File: src/rtl/edge_evt_arb.sv
`default_nettype none
// ============================================================================
// Module      : edge_evt_arb
// Description : Multi-channel edge-event scheduler. Synchronises CH_NUM
//               asynchronous control lines, detects rising/falling edges per
//               channel under a per-channel mode, holds one pending event per
//               channel and shares a single valid/ready event port between
//               channels with round-robin arbitration.
// Optional    : `define EDGE_ARB_DEBOUNCE_EN adds a per-channel debounce
//               filter (DEB_CYC stable cycles) ahead of edge detection.
// Ports       : sys_clk      - system clock
//               sys_rst_n    - asynchronous active-low reset
//               ctrl_signal  - [CH_NUM] asynchronous control lines
//               edge_mode    - [2*CH_NUM] per channel 00 off/01 rise/10 fall/11 both
//               evt_valid    - event available
//               evt_ready    - consumer accepts event
//               evt_ch       - [IDX_W] channel index of presented event
//               evt_rise     - 1 rising edge, 0 falling edge
//               pend_mask    - [CH_NUM] registered pending flags
//               ovf_pulse    - [CH_NUM] one-cycle pulse when an event is dropped
// Revision    : 1.0 - initial release
// ============================================================================
module edge_evt_arb #(
    parameter int CH_NUM  = 4,
    parameter int IDX_W   = 2,
    parameter int DEB_CYC = 15,
    parameter int DEB_W   = 4
) (
    input  logic                  sys_clk,
    input  logic                  sys_rst_n,
    input  logic [CH_NUM-1:0]     ctrl_signal,
    input  logic [2*CH_NUM-1:0]   edge_mode,
    output logic                  evt_valid,
    input  logic                  evt_ready,
    output logic [IDX_W-1:0]      evt_ch,
    output logic                  evt_rise,
    output logic [CH_NUM-1:0]     pend_mask,
    output logic [CH_NUM-1:0]     ovf_pulse
);

    typedef enum logic [0:0] {
        S_IDLE    = 1'b0,
        S_PRESENT = 1'b1
    } state_t;

    if (IDX_W != $clog2(CH_NUM) || DEB_CYC < 1 || DEB_CYC > (1 << DEB_W) - 1) begin : g_bad_cfg
        $error("edge_evt_arb: inconsistent CH_NUM/IDX_W/DEB_CYC/DEB_W");
    end

    logic [CH_NUM-1:0] r_dly1;
    logic [CH_NUM-1:0] w_lvl_cur;    // level used for edge detection
    logic [CH_NUM-1:0] w_lvl_prev;   // same level one cycle earlier

`ifdef EDGE_ARB_DEBOUNCE_EN
    logic [CH_NUM-1:0] r_deb;
    logic [CH_NUM-1:0] r_deb_d;
    logic [DEB_W-1:0]  r_deb_cnt [CH_NUM];

    always_ff @(posedge sys_clk or negedge sys_rst_n) begin
        if (!sys_rst_n) begin
            r_dly1  <= '0;
            r_deb   <= '0;
            r_deb_d <= '0;
            for (int i = 0; i < CH_NUM; i++) r_deb_cnt[i] <= '0;
        end else begin
            r_dly1  <= ctrl_signal;
            r_deb_d <= r_deb;
            for (int i = 0; i < CH_NUM; i++) begin
                if (r_dly1[i] == r_deb[i]) begin
                    r_deb_cnt[i] <= '0;
                end else if (r_deb_cnt[i] == DEB_W'(DEB_CYC - 1)) begin
                    // The increment on this edge would reach DEB_CYC: accept
                    // the new level, so a pulse of exactly DEB_CYC cycles passes.
                    r_deb[i]     <= r_dly1[i];
                    r_deb_cnt[i] <= '0;
                end else begin
                    r_deb_cnt[i] <= r_deb_cnt[i] + DEB_W'(1);
                end
            end
        end
    end

    assign w_lvl_cur  = r_deb;
    assign w_lvl_prev = r_deb_d;
`else
    logic [CH_NUM-1:0] r_dly2;

    always_ff @(posedge sys_clk or negedge sys_rst_n) begin
        if (!sys_rst_n) begin
            r_dly1 <= '0;
            r_dly2 <= '0;
        end else begin
            r_dly1 <= ctrl_signal;
            r_dly2 <= r_dly1;
        end
    end

    assign w_lvl_cur  = r_dly1;
    assign w_lvl_prev = r_dly2;
`endif

    // ------------------------------------------------------------------ edges
    logic [CH_NUM-1:0] w_rise;
    logic [CH_NUM-1:0] w_fall;
    logic [CH_NUM-1:0] w_edge;

    always_comb begin
        w_rise = '0;
        w_fall = '0;
        for (int i = 0; i < CH_NUM; i++) begin
            w_rise[i] = w_lvl_cur[i] & ~w_lvl_prev[i] & edge_mode[2*i];
            w_fall[i] = ~w_lvl_cur[i] & w_lvl_prev[i] & edge_mode[2*i+1];
        end
    end

    assign w_edge = w_rise | w_fall;

    // ---------------------------------------------------------------- arbiter
    state_t            r_state;
    state_t            w_state_nxt;
    logic [CH_NUM-1:0] r_pend;
    logic [CH_NUM-1:0] r_type;       // 1 = pending event is a rising edge
    logic [CH_NUM-1:0] r_ovf;
    logic [IDX_W-1:0]  r_rr_ptr;
    logic              r_evt_valid;
    logic [IDX_W-1:0]  r_evt_ch;
    logic              r_evt_rise;

    logic [IDX_W-1:0]  w_ch_inc;
    logic [IDX_W-1:0]  w_start;
    logic [IDX_W-1:0]  w_gnt_idx;
    logic [CH_NUM-1:0] w_grant;
    logic              w_load;
    logic              w_hs;

    assign w_ch_inc = (r_evt_ch == IDX_W'(CH_NUM - 1)) ? '0 : r_evt_ch + IDX_W'(1);
    assign w_hs     = (r_state == S_PRESENT) && evt_ready;
    assign w_load   = (|r_pend) && ((r_state == S_IDLE) || evt_ready);
    // A back-to-back grant searches from the channel after the one being
    // accepted, i.e. from the value rr_ptr takes on this same edge.
    assign w_start  = (r_state == S_IDLE) ? r_rr_ptr : w_ch_inc;

    always_comb begin
        int         v_j;
        logic [IDX_W-1:0] v_idx;
        logic       v_hit;
        v_j       = 0;
        v_idx     = '0;
        v_hit     = 1'b0;
        w_gnt_idx = '0;
        for (int k = 0; k < CH_NUM; k++) begin
            v_j   = (int'(w_start) + k) % CH_NUM;
            v_idx = IDX_W'(v_j);
            if (!v_hit && r_pend[v_idx]) begin
                v_hit     = 1'b1;
                w_gnt_idx = v_idx;
            end
        end
    end

    always_comb begin
        w_grant = '0;
        if (w_load) w_grant[w_gnt_idx] = 1'b1;
    end

    always_comb begin
        w_state_nxt = r_state;
        case (r_state)
            S_IDLE:    if (|r_pend) w_state_nxt = S_PRESENT;
            S_PRESENT: if (evt_ready && !(|r_pend)) w_state_nxt = S_IDLE;
            default:   w_state_nxt = S_IDLE;
        endcase
    end

    always_ff @(posedge sys_clk or negedge sys_rst_n) begin
        if (!sys_rst_n) begin
            r_state <= S_IDLE;
        end else begin
            r_state <= w_state_nxt;
        end
    end

    always_ff @(posedge sys_clk or negedge sys_rst_n) begin
        if (!sys_rst_n) begin
            r_pend      <= '0;
            r_type      <= '0;
            r_ovf       <= '0;
            r_rr_ptr    <= '0;
            r_evt_valid <= 1'b0;
            r_evt_ch    <= '0;
            r_evt_rise  <= 1'b0;
        end else begin
            for (int i = 0; i < CH_NUM; i++) begin
                // A new edge overrides the grant-clear; the stored type is only
                // replaced when the slot is free or being emptied this cycle.
                if (w_edge[i]) begin
                    r_pend[i] <= 1'b1;
                    if (!r_pend[i] || w_grant[i]) r_type[i] <= w_rise[i];
                end else if (w_grant[i]) begin
                    r_pend[i] <= 1'b0;
                end
            end
            r_ovf <= w_edge & r_pend & ~w_grant;

            if (w_hs) r_rr_ptr <= w_ch_inc;

            if (w_load) begin
                r_evt_valid <= 1'b1;
                r_evt_ch    <= w_gnt_idx;
                r_evt_rise  <= r_type[w_gnt_idx];
            end else if (w_hs) begin
                r_evt_valid <= 1'b0;
            end
        end
    end

    assign evt_valid = r_evt_valid;
    assign evt_ch    = r_evt_ch;
    assign evt_rise  = r_evt_rise;
    assign pend_mask = r_pend;
    assign ovf_pulse = r_ovf;

endmodule
`default_nettype wire

File: config.mk
export PLATFORM = asap7
export DESIGN_NAME = edge_evt_arb
export DESIGN_NICKNAME = d
export VERILOG_FILES = /design/src/rtl/edge_evt_arb.sv
export SDC_FILE = /design/constraint.sdc
export NUM_CORES = 1
export LEC_CHECK = 0
export BUFFER_PORTS_ARGS = -buffer_cell BUFx2_ASAP7_75t_R
export CORE_MARGIN = 1.2
export CORE_UTILIZATION = 50
export CORNER = BC
export CTS_CLUSTER_DIAMETER = 15
export DETAILED_ROUTE_END_ITERATION = 8
export GPL_TIMING_DRIVEN = 1
export PLACE_DENSITY = 0.77
export SLEW_MARGIN = 20
export SYNTH_ARGS = -nofsm -noshare
export SYNTH_HDL_FRONTEND = slang
export SYNTH_SLANG_ARGS = --single-unit
export TNS_END_PERCENT = 30
File: constraint.sdc
# times in ps, capacitances in fF
create_clock -name sys_clk -period 300 [get_ports sys_clk]
set_input_delay 60 -clock sys_clk [delete_from_list [all_inputs] [get_ports sys_clk]]
set_output_delay 60 -clock sys_clk [all_outputs]
set_load 10 [all_outputs]
---- Yosys cells after proc, flatten, opt, wreduce, memory -nomap -nowiden ----
Cells that the tools add are included.
word-level totals
  register bits after elaboration ......... 27
  logic and storage cells ................. 121
  input port bits ......................... 15
  output and inout bits ................... 12
operators by class
  $add $sub $neg .......................... 4
  reductions and logical operators ........ 30
  bitwise logic cells ..................... 29
  order comparisons ....................... 6
  equality and inequality tests ........... 1
  mux-type cells .......................... 35
operators by type and width
  kind                 count
  $mux 1               21
  $and 1x1->1          16
  $lt 2x3->1 const B   5
  $mux 2               6
  $bmux 1 s2           5
  $reduce_bool 2->1    5
  $not 1->1            9
  $and 4x4->4          2
  $logic_not 1->1      8
  $reduce_and 2->1     4
  $logic_and 1x1->1    7
  $logic_or 1x1->1     5
  $add 2x1->2 const B  2
  $add 2x2->2 const B  2
  $mux 4               1
  $not 4->4            1
  $or 4x4->4           1
  $reduce_or 4->1      1
  $demux 1 s2          1
  $eq 2x2->1 const B   1
  $ge 2x1->1 const B   1
  $pmux 1 s2           1

---- Longest topological paths before layout ----
Gate-level depths: netlist of run 1.
  depth in word-level cells ............... 22
  depth in mapped cells ................... 8
  gate-level depth less buffers ........... 7

---- Worst setup path before layout of run 1 ----
OpenSTA, ideal clock, no wires.
  path type ............................... reg-to-reg
  start ................................... reg r_pend[1], in the netlist pend_mask[1]
  end ..................................... reg r_type[1]
  arrival time ............................ 214.9 ps
  stages on the path, launching flop included .. 7
  setup slack ............................. 69.6 ps
  required time ........................... 284.5 ps
  buffers on the path ..................... 0
  cells stage by stage .................... DFFASRHQNx1 > INVx1 > OA211x2 > AOI211x1 > AO211x2 > AOI211x1 > AOI211x1
on the way
  word-level cells in the longest chain between the ends .. 19
  elaborated cells between the ends (all ways) .. 32
RTL lines
  item                                                            RTL line  text
  from (decl)                                                     121       logic [CH_NUM-1:0] r_pend;
  from (signal assigned)                                          185       r_pend <= '0;
  from (signal, indexed assignment)                               197       r_pend[i] <= 1'b1;
  from (signal, indexed assignment)                               200       r_pend[i] <= 1'b0;
  $bmux 1 s2                                                      154       if (!v_hit && r_pend[v_idx]) begin
  $mux 1 (not written as such)                                    154
  $mux 1                                                          154
  $logic_not 1->1                                                 154
  $logic_and 1x1->1                                               154
  $mux 1                                                          154
  $logic_not 1->1                                                 154
  $logic_and 1x1->1                                               154
  (+3 left out)                                                   -
  $mux 2                                                          154
  $lt 2x3->1 (not written as such) or $ge 2x1->1 (tied branches)  163       if (w_load) w_grant[w_gnt_idx] = 1'b1;
  $logic_and 1x1->1 (not written as such)                         163
  $mux 1 (not written as such)                                    163
  $demux 1 s2                                                     163
  $mux 4                                                          163
  $logic_or 1x1->1 *                                              198       if (!r_pend[i] || w_grant[i]) r_type[i] <= w_rise[i];
  $reduce_and 2->1 (no source line) *                             -
  to (signal, indexed assignment)                                 198
  to (decl)                                                       122       logic [CH_NUM-1:0] r_type;
Mark *: on every way between the ends. The rest lies on a longest branch, timed or not. The select of a mux whose other input is x is not followed.
A chain may end at the register's enable or synchronous reset.

---- Worst setup path in the final report of run 1 ----
  start ................................... reg r_state
  end ..................................... reg r_type[2]
on the way
  word-level cells in the longest chain between the ends .. 20
  elaborated cells between the ends (all ways) .. 36
RTL lines
  item                                                  RTL line  text
  from (decl)                                           119       state_t r_state;
  from (signal assigned)                                179       r_state <= w_state_nxt;
  branches (longest 17 deep; another with $add 2x1->2)  -
  $mux 4 *                                              163
  $logic_or 1x1->1 *                                    198
  $reduce_and 2->1 (no source line) *                   -
Every way passes the cells marked *. The select of a mux whose other input is x is not followed.

==> results by group, run 1 <==
Route
  – M4 WL: 32 µm
  – Via count: 1,477
  – DRC violations left: 0
  – 1st-iter DRT viols: 7
  – Vias per cell: 5.91
  – WL per Instance: 1.51 µm
  – M3 routed WL: 201 µm
  – DRT Pass-1 Iters: 2
  – Total wire length: 378 µm
  – Antenna Nets Post-Route: 0
  – M2 WL: 132 µm

Yosys
  – Sequential share of the synthesized area: 48.0%
  – Netlist cell types: 25
  – Synthesis-stage register bit count: 27
  – YS warnings: 1
  – Post-synth ARST share: 100%
  – Synth Flop Type: DFFASRHQNx1
  – Synth Instances: 148
  – Mapped Area: 21.3 µm²
  – Syn Area/Cell: 0.144 µm²

Pwr
  – Power density cells: 27,500 nW/µm²
  – Leakage: 12.3 nW
  – Worst vdd rail ir drop: 7290 µV

Run status
  – Status: complete, no violations

Clocking
  – Clock latency at the later pin of the worst-skew pair: 39 ps
  – Clk buf depth: 2
  – CTS sink cnt: 27
  – TritonCTS clock tree: done
  – Hold_buf cts: 0
  – CTS Buf Count: 3
  – Clock slew seen by the registers of the worst setup and hold paths: 35 ps
  – CTS H-tree lvls: 1
  – Setup Buffers After CTS: 0
  – CTS resizes: 0
  – CTS Root Cell: BUFx2

Floorplanning
  – Core Rows: 23
  – # IOs: 27
  – Initial Util: 53.0%
  – Die ar.: 79.7 µm²
  – Core Area: 40.2 µm²
  – Die X: 8.93 µm
  – DIE HEIGHT: 8.93 µm

Timing
  – Final Skew: 4.68 ps
  – Fmax: 3.99 GHz
  – Final hold vios: 0
  – RSZ-0062 raised after global routing: no
  – Slew of the pin with the lowest slew margin: 84.9 ps
  – Final setup fails: 0
  – Final Critical Period: 251 ps
  – Slew HR: 73.5%
  – Period Utilization, post-route: 83.6%
  – Setup_tns: 0 ps
  – Slew Viols, Final: 0

Setup path
  – Crit path kind: flop to flop
  – Critical path fanouts, max: 9
  – Critical Path Sink Type: flop
  – CP arrival: 278 ps
  – Worst path required time: 327 ps
  – Crit start category: flop

Place
  – Number of I/O port buffers: 26
  – DPL Wire Length: 307 µm
  – Gpl congestion: 0.518

Final layout
  – Nets: 220
  – Synthesis-to-finish area growth: 22.4%
  – Layout Utilization: 64.8%
  – Layout cell share with drive strength beyond 1: 30.9%
  – Ant diodes: 0

GRT
  – Gr ovfl total: 0
  – GRT Overall Usage: 6.24%
  – Via count of the first global-routing pass: 1,461
  – First-pass GRT wire length: 648 µm
  – Largest net degree at the start of global routing: 28

Min path
  – Worst hold path type: input port to flop

Flow run
  – Maxcap violations: 0
==> per-stage QoR <==
stage                     cells  power [mW]  area (µm²)  setup WS (ps)  hold WS [ps]
after floorplan             174       0.581        22.5           69.6          33.7
after global placement      246       0.638        25.6           57.2          35.6
after CTS                   250       0.720        26.1           48.3          16.7
after global routing        250       0.745        26.1           41.6          15.1
after detailed placement    246       0.644        25.6           53.5          35.3
final                       250       0.717        26.1           49.1          16.4
==> flip-flops by register name (all words and copies together) (netlist names) <==
name	count
pend_mask	4
r_dly2	4
evt_rise	1
r_rr_ptr	2
evt_ch	2
r_state	1
r_type	4
evt_valid	1
ovf_pulse	4
r_dly1	4
==> cells in the mapped netlist (all sizes together), types with 2 or more instances <==
cell       instances  area, µm²
OR4                2      0.204
OAI21              2      0.233
AND2              14       1.22
AO211              2      0.467
NOR3               2      0.452
NAND2             12       1.05
AND3               7      0.612
NOR2               4      0.350
OA21               6      0.612
OR2                3      0.262
DFFASRHQN         27       10.2
AND4               3      0.306
AOI211             5      0.875
AO21              15       1.31
AOI21              4      0.467
OR3                5      0.437
INV               27       1.20
OA211              3      0.350
==> worst max-delay path: stages (launching register included) <==
cell and delay [ps]:
DFFASRHQNx1 70, BUFx3 26, AND3x1 14, OA21x2 18, OR4x1 32, OR3x1 26
AND2x2 19, AOI21x1 12, OA211x2 23
==> layer usage <==
layer | global-route usage, % | up-vias | share of wire [%]
M4 | 1.88 | 17 | 8.5
M7 | 0 | - | 0
M6 | 0 | 0 | 0
M2 | 12.5 | 822 | 35
M3 | 13.8 | 63 | 53
M5 | 2.12 | 0 | 3.2
M1 | - | 575 | -
==> final cells by class <==
type                            instances  area (µm²)
Clock buffer                            4       0.452
Fill cell                             220        14.2
Inverter                               27        1.20
Multi-Input combinational cell         92        9.70
Sequential cell                        27        10.2
Tap cell                               46        1.34
Tie cell                               27        1.18
Timing Repair Buffer                   27        1.98
==> logic make-up after synthesis <==
group	count (synthesis)	synth area share, %
AND/OR/NAND/NOR	52	23.0
other	1	0.205
AO/OA/AOI/OAI	39	21.8
buffers and inverters	28	6.29
flip-flops	27	48.0
XOR/XNOR	1	0.752
==> report_power, final <==
group          switching (mW)  internal, mW
sequential             0.0389         0.169
clock                  0.0412        0.0365
combinational           0.252         0.180
total                   0.332         0.385
==> cell usage in the layout, fill, tap and decap left out <==
cell / count
BUFx2: 29
OA21x2: 6
OR4x1: 2
NAND2x1: 12
INVx2: 1
BUFx3: 1
AO211x2: 2
OR3x1: 5
AO21x1: 15
INVx1: 26
XOR2x2: 1
OAI21x1: 2
NOR3x1: 1
OA222x2: 1
AOI21x1: 4
OR2x2: 3
AOI22x1: 1
DFFASRHQNx1: 27
AND4x1: 3
OA211x2: 3
NOR3x2: 1
AOI211x1: 5
BUFx12: 1
AND3x1: 7
NOR2x1: 4
AND2x2: 14
TIEHIx1: 27
==> worst paths after layout <==
kind / from / to / slack [ps] / cells after the start
setup / recovery: r_state / r_type[2] / 49 / 8
hold / removal: ctrl_signal[2] / r_dly1[2] / 16 / 1
setup reg to reg: r_state / r_type[2] / 49 / 8
hold reg to reg: r_dly1[2] / r_dly2[2] / 34 / 1
max in group asynchronous: sys_rst_n / evt_ch[1] / 251 / 1
min in group asynchronous: sys_rst_n / r_dly2[0] / 29 / 1
Power figures use the tool's default switching activity.
==> inputs of run 2 (changes only) <==
clock period = 240 ps   (was 300 ps; I/O delays follow)
==> run 2 against run 1 <==
Cell area rose by 0.28%. Critical endpoint unchanged. Largest cell class unchanged. Count of clock-buffer cells in the layout unchanged. Largest power group unchanged. Utilization increased by 0.18 points. Clock skew shrank 1.0 ps.
==> results by group, run 2 (synthesis gave the netlist of run 1 again) <==
Setup path
  – CP arrival: 256 ps
  – Slowest cell on the critical path: DFFASRHQNx1
  – Critical path fanouts, max: 5
  – Reg2Reg Capture Point: r_type[2]
  – WP depth: 7
  – Max incr delay on CP: 60 ps
  – Critical Path Sink Type: flop
  – Setup slack, reg-to-reg: 9 ps
  – Crit path kind: flop to flop
  – Worst path required time: 265 ps
  – Critical R2R Launch: evt_ch[0]
  – Worst path cell trace: XOR2x2 > AND4x1 > OR4x1 > OR3x1 > AND2x2 > AOI21x1 > OA211x2
  – Worst Path Buf+Inv: 0
  – Top cell family by delay on the critical path: simple AND/OR/NAND/NOR gates
  – Crit start category: flop
  – Worst R2R Path Depth: 7

Timing
  – Final WS setup: 9.42 ps
  – Final Critical Period: 231 ps
  – Period Utilization, post-route: 96.1%
  – Final hold slack: 5.88 ps
  – Fmax: 4.34 GHz
  – Final setup fails: 0
  – Slew HR: 72.4%
  – Setup_tns: 0 ps
  – RSZ-0062 raised after global routing: no
  – Final Skew: 3.66 ps
  – Slew of the pin with the lowest slew margin: 88.3 ps
  – Slew Viols, Final: 0
  – Final hold vios: 0

Route
  – Total wire length: 382 µm
  – WL per Instance: 1.52 µm
  – Vias per cell: 6.07
  – M4 WL: 31 µm
  – DRC violations left: 0
  – 1st-iter DRT viols: 26
  – DRT Pass-1 Iters: 3
  – M3 routed WL: 202 µm
  – M2 WL: 133 µm
  – Antenna Nets Post-Route: 0
  – Via count: 1,530

Clocking
  – Clk buf depth: 2
  – CTS H-tree lvls: 1
  – TritonCTS clock tree: done
  – Clock latency at the later pin of the worst-skew pair: 38 ps
  – Clock slew seen by the registers of the worst setup and hold paths: 32 ps
  – CTS Buf Count: 3
  – CTS sink cnt: 27
  – CTS Root Cell: BUFx2
  – Hold_buf cts: 0

Place
  – Number of I/O port buffers: 26
  – Pre-CTS setup slack: 14.4 ps
  – Gpl congestion: 0.516
  – DPL Wire Length: 309 µm

Final layout
  – Fill count: 215
  – Multi-input gate area: 9.70 µm²
  – Layout Utilization: 65.0%
  – Reg area: 10.2 µm²
  – Layout cell share with drive strength beyond 1: 31.6%
  – Commonest non-fill, non-tap cell in the layout: BUFx2
  – Commonest non-fill, non-tap cells in the layout: BUFx2, DFFASRHQNx1, TIEHIx1
  – Ant diodes: 0
  – Synthesis-to-finish area growth: 22.7%
  – Nets: 222

Floorplanning
  – Core Rows: 23
  – # IOs: 27
  – Die ar.: 79.7 µm²
  – DIE HEIGHT: 8.93 µm
  – Core Area: 40.2 µm²
  – Die X: 8.93 µm
  – Initial Util: 53.0%

GRT
  – Via count of the first global-routing pass: 1,492
  – Largest net degree at the start of global routing: 28
  – Gr ovfl total: 0
  – First-pass GRT wire length: 638 µm
  – GRT Overall Usage: 6.15%

Min path
  – Worst hold path startpoint: ctrl_signal[2]
  – Hold Path Sink: r_dly1[2]
  – WHS Path Cells: 1
  – Worst hold path type: input port to flop

Flow run
  – Maxcap violations: 0

Pwr
  – Power, Total: 873 µW
  – Worst vdd rail ir drop: 9300 µV
  – Leakage: 12.4 nW
  – Power density cells: 33,400 nW/µm²

Run status
  – Status: complete, no violations
==> run 2: worst max path at each step <==
stage | startpoint | to | slack [ps]
2_1_floorplan | pend_mask[1] | r_type[1] | 10
6_report | evt_ch[0] | r_type[2] | 9
3_3_place_gp | r_state | r_type[2] | 17
4_1_cts | evt_ch[0] | r_type[2] | 9
3_5_place_dp | r_state | r_type[2] | 14
5_1_grt | r_state | r_type[2] | 1
==> run 2: routing by layer <==
layer | vias up | track usage [%] | part of all wire (%)
M2 | 842 | 12.3 | 35
M3 | 89 | 13.5 | 53
M5 | 0 | 2.23 | 3.9
M6 | 0 | 0 | 0
M1 | 579 | - | -
M7 | - | 0 | 0
M4 | 20 | 1.77 | 8.1
==> run 2: cell type report <==
| class | instances | share of cell area, % |
|---|---|---|
| Clock buffer | 4 | 1.11 |
| Inverter | 27 | 4.57 |
| Multi-Input combinational cell | 92 | 37.1 |
| Sequential cell | 27 | 39.1 |
| Tap cell | 46 | 5.13 |
| Tie cell | 27 | 4.52 |
| Timing Repair Buffer | 29 | 8.47 |
==> run 2: report_power, final <==
group | switching (mW) | internal, mW
registers | 0.0471 | 0.211
logic | 0.315 | 0.229
clock network | 0.0488 | 0.0225
total | 0.411 | 0.462
==> run 2: metrics by stage <==
stage | instances | area (µm²)
after floorplan | 174 | 22.5
after global placement | 248 | 25.8
after detailed placement | 248 | 25.8
after CTS | 252 | 26.1
after global routing | 252 | 26.2
final | 252 | 26.2
==> run 2: what timing repair did <==
| item | in CTS | in global routing |
|---|---|---|
| setup buffers | 0 | 0 |
| gates resized for setup | 0 | 1 |
| endpoints found under the setup margin | 0 | 1 |
| endpoints found under the hold margin | 0 | 0 |
==> inputs of run 3 (changes only) <==
BUFFER_PORTS_ARGS = -buffer_cell BUFx4_ASAP7_75t_R   (was -buffer_cell BUFx2_ASAP7_75t_R)
REMOVE_ABC_BUFFERS = 1   (was not set)
==> run 3 against run 2 <==
Worst hold slack gained 4.5 ps. Via count shrank 1.7%. First-iteration DRC count shrank 12%. Clock power is essentially flat. Critical path type unchanged.
==> results by group, run 3 (synthesis gave the netlist of run 1 again) <==
Setup path
  – Setup slack, reg-to-reg: 8 ps
  – Top cell family by delay on the critical path: simple AND/OR/NAND/NOR gates
  – Crit path kind: flop to flop
  – Worst path required time: 265 ps
  – Reg2Reg Capture Point: r_type[2]
  – Critical R2R Launch: r_state
  – CP arrival: 257 ps
  – Crit start category: flop
  – Worst R2R Path Depth: 8
  – Worst path cell trace: BUFx3 > AND3x1 > OA21x2 > OR4x1 > OR3x1 > AND2x2 > AOI21x1 > OA211x2
  – Slowest cell on the critical path: DFFASRHQNx1
  – Critical path fanouts, max: 8
  – Worst Path Buf+Inv: 1
  – Max incr delay on CP: 51 ps
  – Critical Path Sink Type: flop

Clocking
  – CTS Root Cell: BUFx2
  – CTS resizes: 0
  – Clock latency at the later pin of the worst-skew pair: 38 ps
  – Setup Buffers After CTS: 0
  – Hold_buf cts: 0
  – CTS Buf Count: 3
  – CTS H-tree lvls: 1
  – Clk buf depth: 2
  – CTS sink cnt: 27
  – TritonCTS clock tree: done
  – Clock slew seen by the registers of the worst setup and hold paths: 32 ps

GRT
  – Gr ovfl total: 0
  – Largest net degree at the start of global routing: 28
  – GRT Overall Usage: 6.07%
  – First-pass GRT wire length: 620 µm
  – Via count of the first global-routing pass: 1,456

Place
  – Inst Count DP: 248
  – Pre-CTS setup slack: 15.1 ps
  – Number of I/O port buffers: 26
  – Area after DPL: 26.6 µm²
  – Gpl congestion: 0.521
  – DPL Wire Length: 300 µm

Route
  – WL per Instance: 1.46 µm
  – Via count: 1,504
  – DRC violations left: 0
  – Vias per cell: 5.97
  – DRT Pass-1 Iters: 2
  – Total wire length: 367 µm
  – 1st-iter DRT viols: 23
  – Antenna Nets Post-Route: 0

Floorplanning
  – Core Rows: 23
  – Core Area: 40.2 µm²
  – Die ar.: 79.7 µm²
  – Initial Util: 53.0%
  – DIE HEIGHT: 8.93 µm
  – Die X: 8.93 µm
  – # IOs: 27

Timing
  – Final Critical Period: 232 ps
  – RSZ-0062 raised after global routing: no
  – Final setup fails: 0
  – Slew Viols, Final: 0
  – Fmax: 4.31 GHz
  – Final WS setup: 8.21 ps
  – Final hold vios: 0
  – Final Skew: 3.76 ps
  – Period Utilization, post-route: 96.6%
  – Setup_tns: 0 ps
  – Slew of the pin with the lowest slew margin: 50.6 ps
  – Slew HR: 84.2%

Final layout
  – Layout cell share with drive strength beyond 1: 31.6%
  – Design area: 26.9 µm²
  – Final Non-Filler Cells: 252
  – Ant diodes: 0
  – Fill count: 224
  – Synthesis-to-finish area growth: 26.0%
  – Nets: 222
  – Commonest non-fill, non-tap cells in the layout: DFFASRHQNx1, TIEHIx1, INVx1, BUFx4, AO21x1

Flow run
  – Maxcap violations: 0

Pwr
  – Power, Total: 893 µW
  – Net Switching: 410 µW
  – Worst vdd rail ir drop: 9700 µV
  – Sw frac: 45.9%
  – Sequential Power Share: 28.8%
  – Clock share of power: 8.0%
  – Power density cells: 33,300 nW/µm²
  – P_int: 483 µW
  – Leakage: 13.3 nW
  – Comb power frac: 63.2%

Min path
  – Worst hold path type: input port to flop
  – Worst hold path startpoint: ctrl_signal[3]
  – WHS Path Cells: 1
  – Hold Path Sink: r_dly1[3]

Run status
  – Status: complete, no violations
run 3: cell types whose count changed in the layout (fill, tap and decap cells not counted):
| cell | delta |
|---|---|
| BUFx2 | -26 |
| BUFx3 | +1 |
| BUFx6f | -1 |
| BUFx4 | +26 |
run 3: layout make-up:
| type | count | area (µm²) | area share, % |
|---|---|---|---|
| multi-input cells | 92 | 9.70 | 36.1 |
| flip-flops and latches | 27 | 10.2 | 38.1 |
| repair buffers | 29 | 2.92 | 10.9 |
| clock buffers | 4 | 0.292 | 1.09 |
| tie cells | 27 | 1.18 | 4.40 |
| well taps | 46 | 1.34 | 4.99 |
| inverters | 27 | 1.20 | 4.45 |
run 3: routing by layer:
layer  routed length, µm  vias up  GRT usage (%)
M1                     -      579              -
M2                   126      811           12.1
M7                     0        -              0
M6                     0        0              0
M4                    37       17           2.19
M5                    17        0           2.34
M3                   186       97           13.0
run 3: worst max path at each step:
stage,start,endpoint,cells past startpoint
global route,r_state,r_type[2],8
detailed placement,r_state,r_type[2],8
CTS,r_state,r_type[2],8
global placement,r_state,r_type[2],8
floorplan,r_state,r_type[2],7
finish,r_state,r_type[2],8
run 3: power groups by stage:
stage / logic [mW] / registers [mW] / clock network [mW]
2_1_floorplan: 0.467 / 0.258 / 0
3_3_place_gp: 0.561 / 0.262 / 0
3_5_place_dp: 0.565 / 0.262 / 0
4_1_cts: 0.567 / 0.257 / 0.0723
5_1_grt: 0.588 / 0.262 / 0.0772
6_report: 0.564 / 0.257 / 0.0715
run 3: per-stage QoR:
| stage | utilization, % | hold WS (ps) |
|---|---|---|
| floorplan | - | 31.1 |
| global placement | 66.0 | 35.6 |
| detailed placement | 66.0 | 35.5 |
| CTS | 66.7 | 10.5 |
| global route | 66.7 | 8.19 |
| finish | 66.7 | 10.4 |
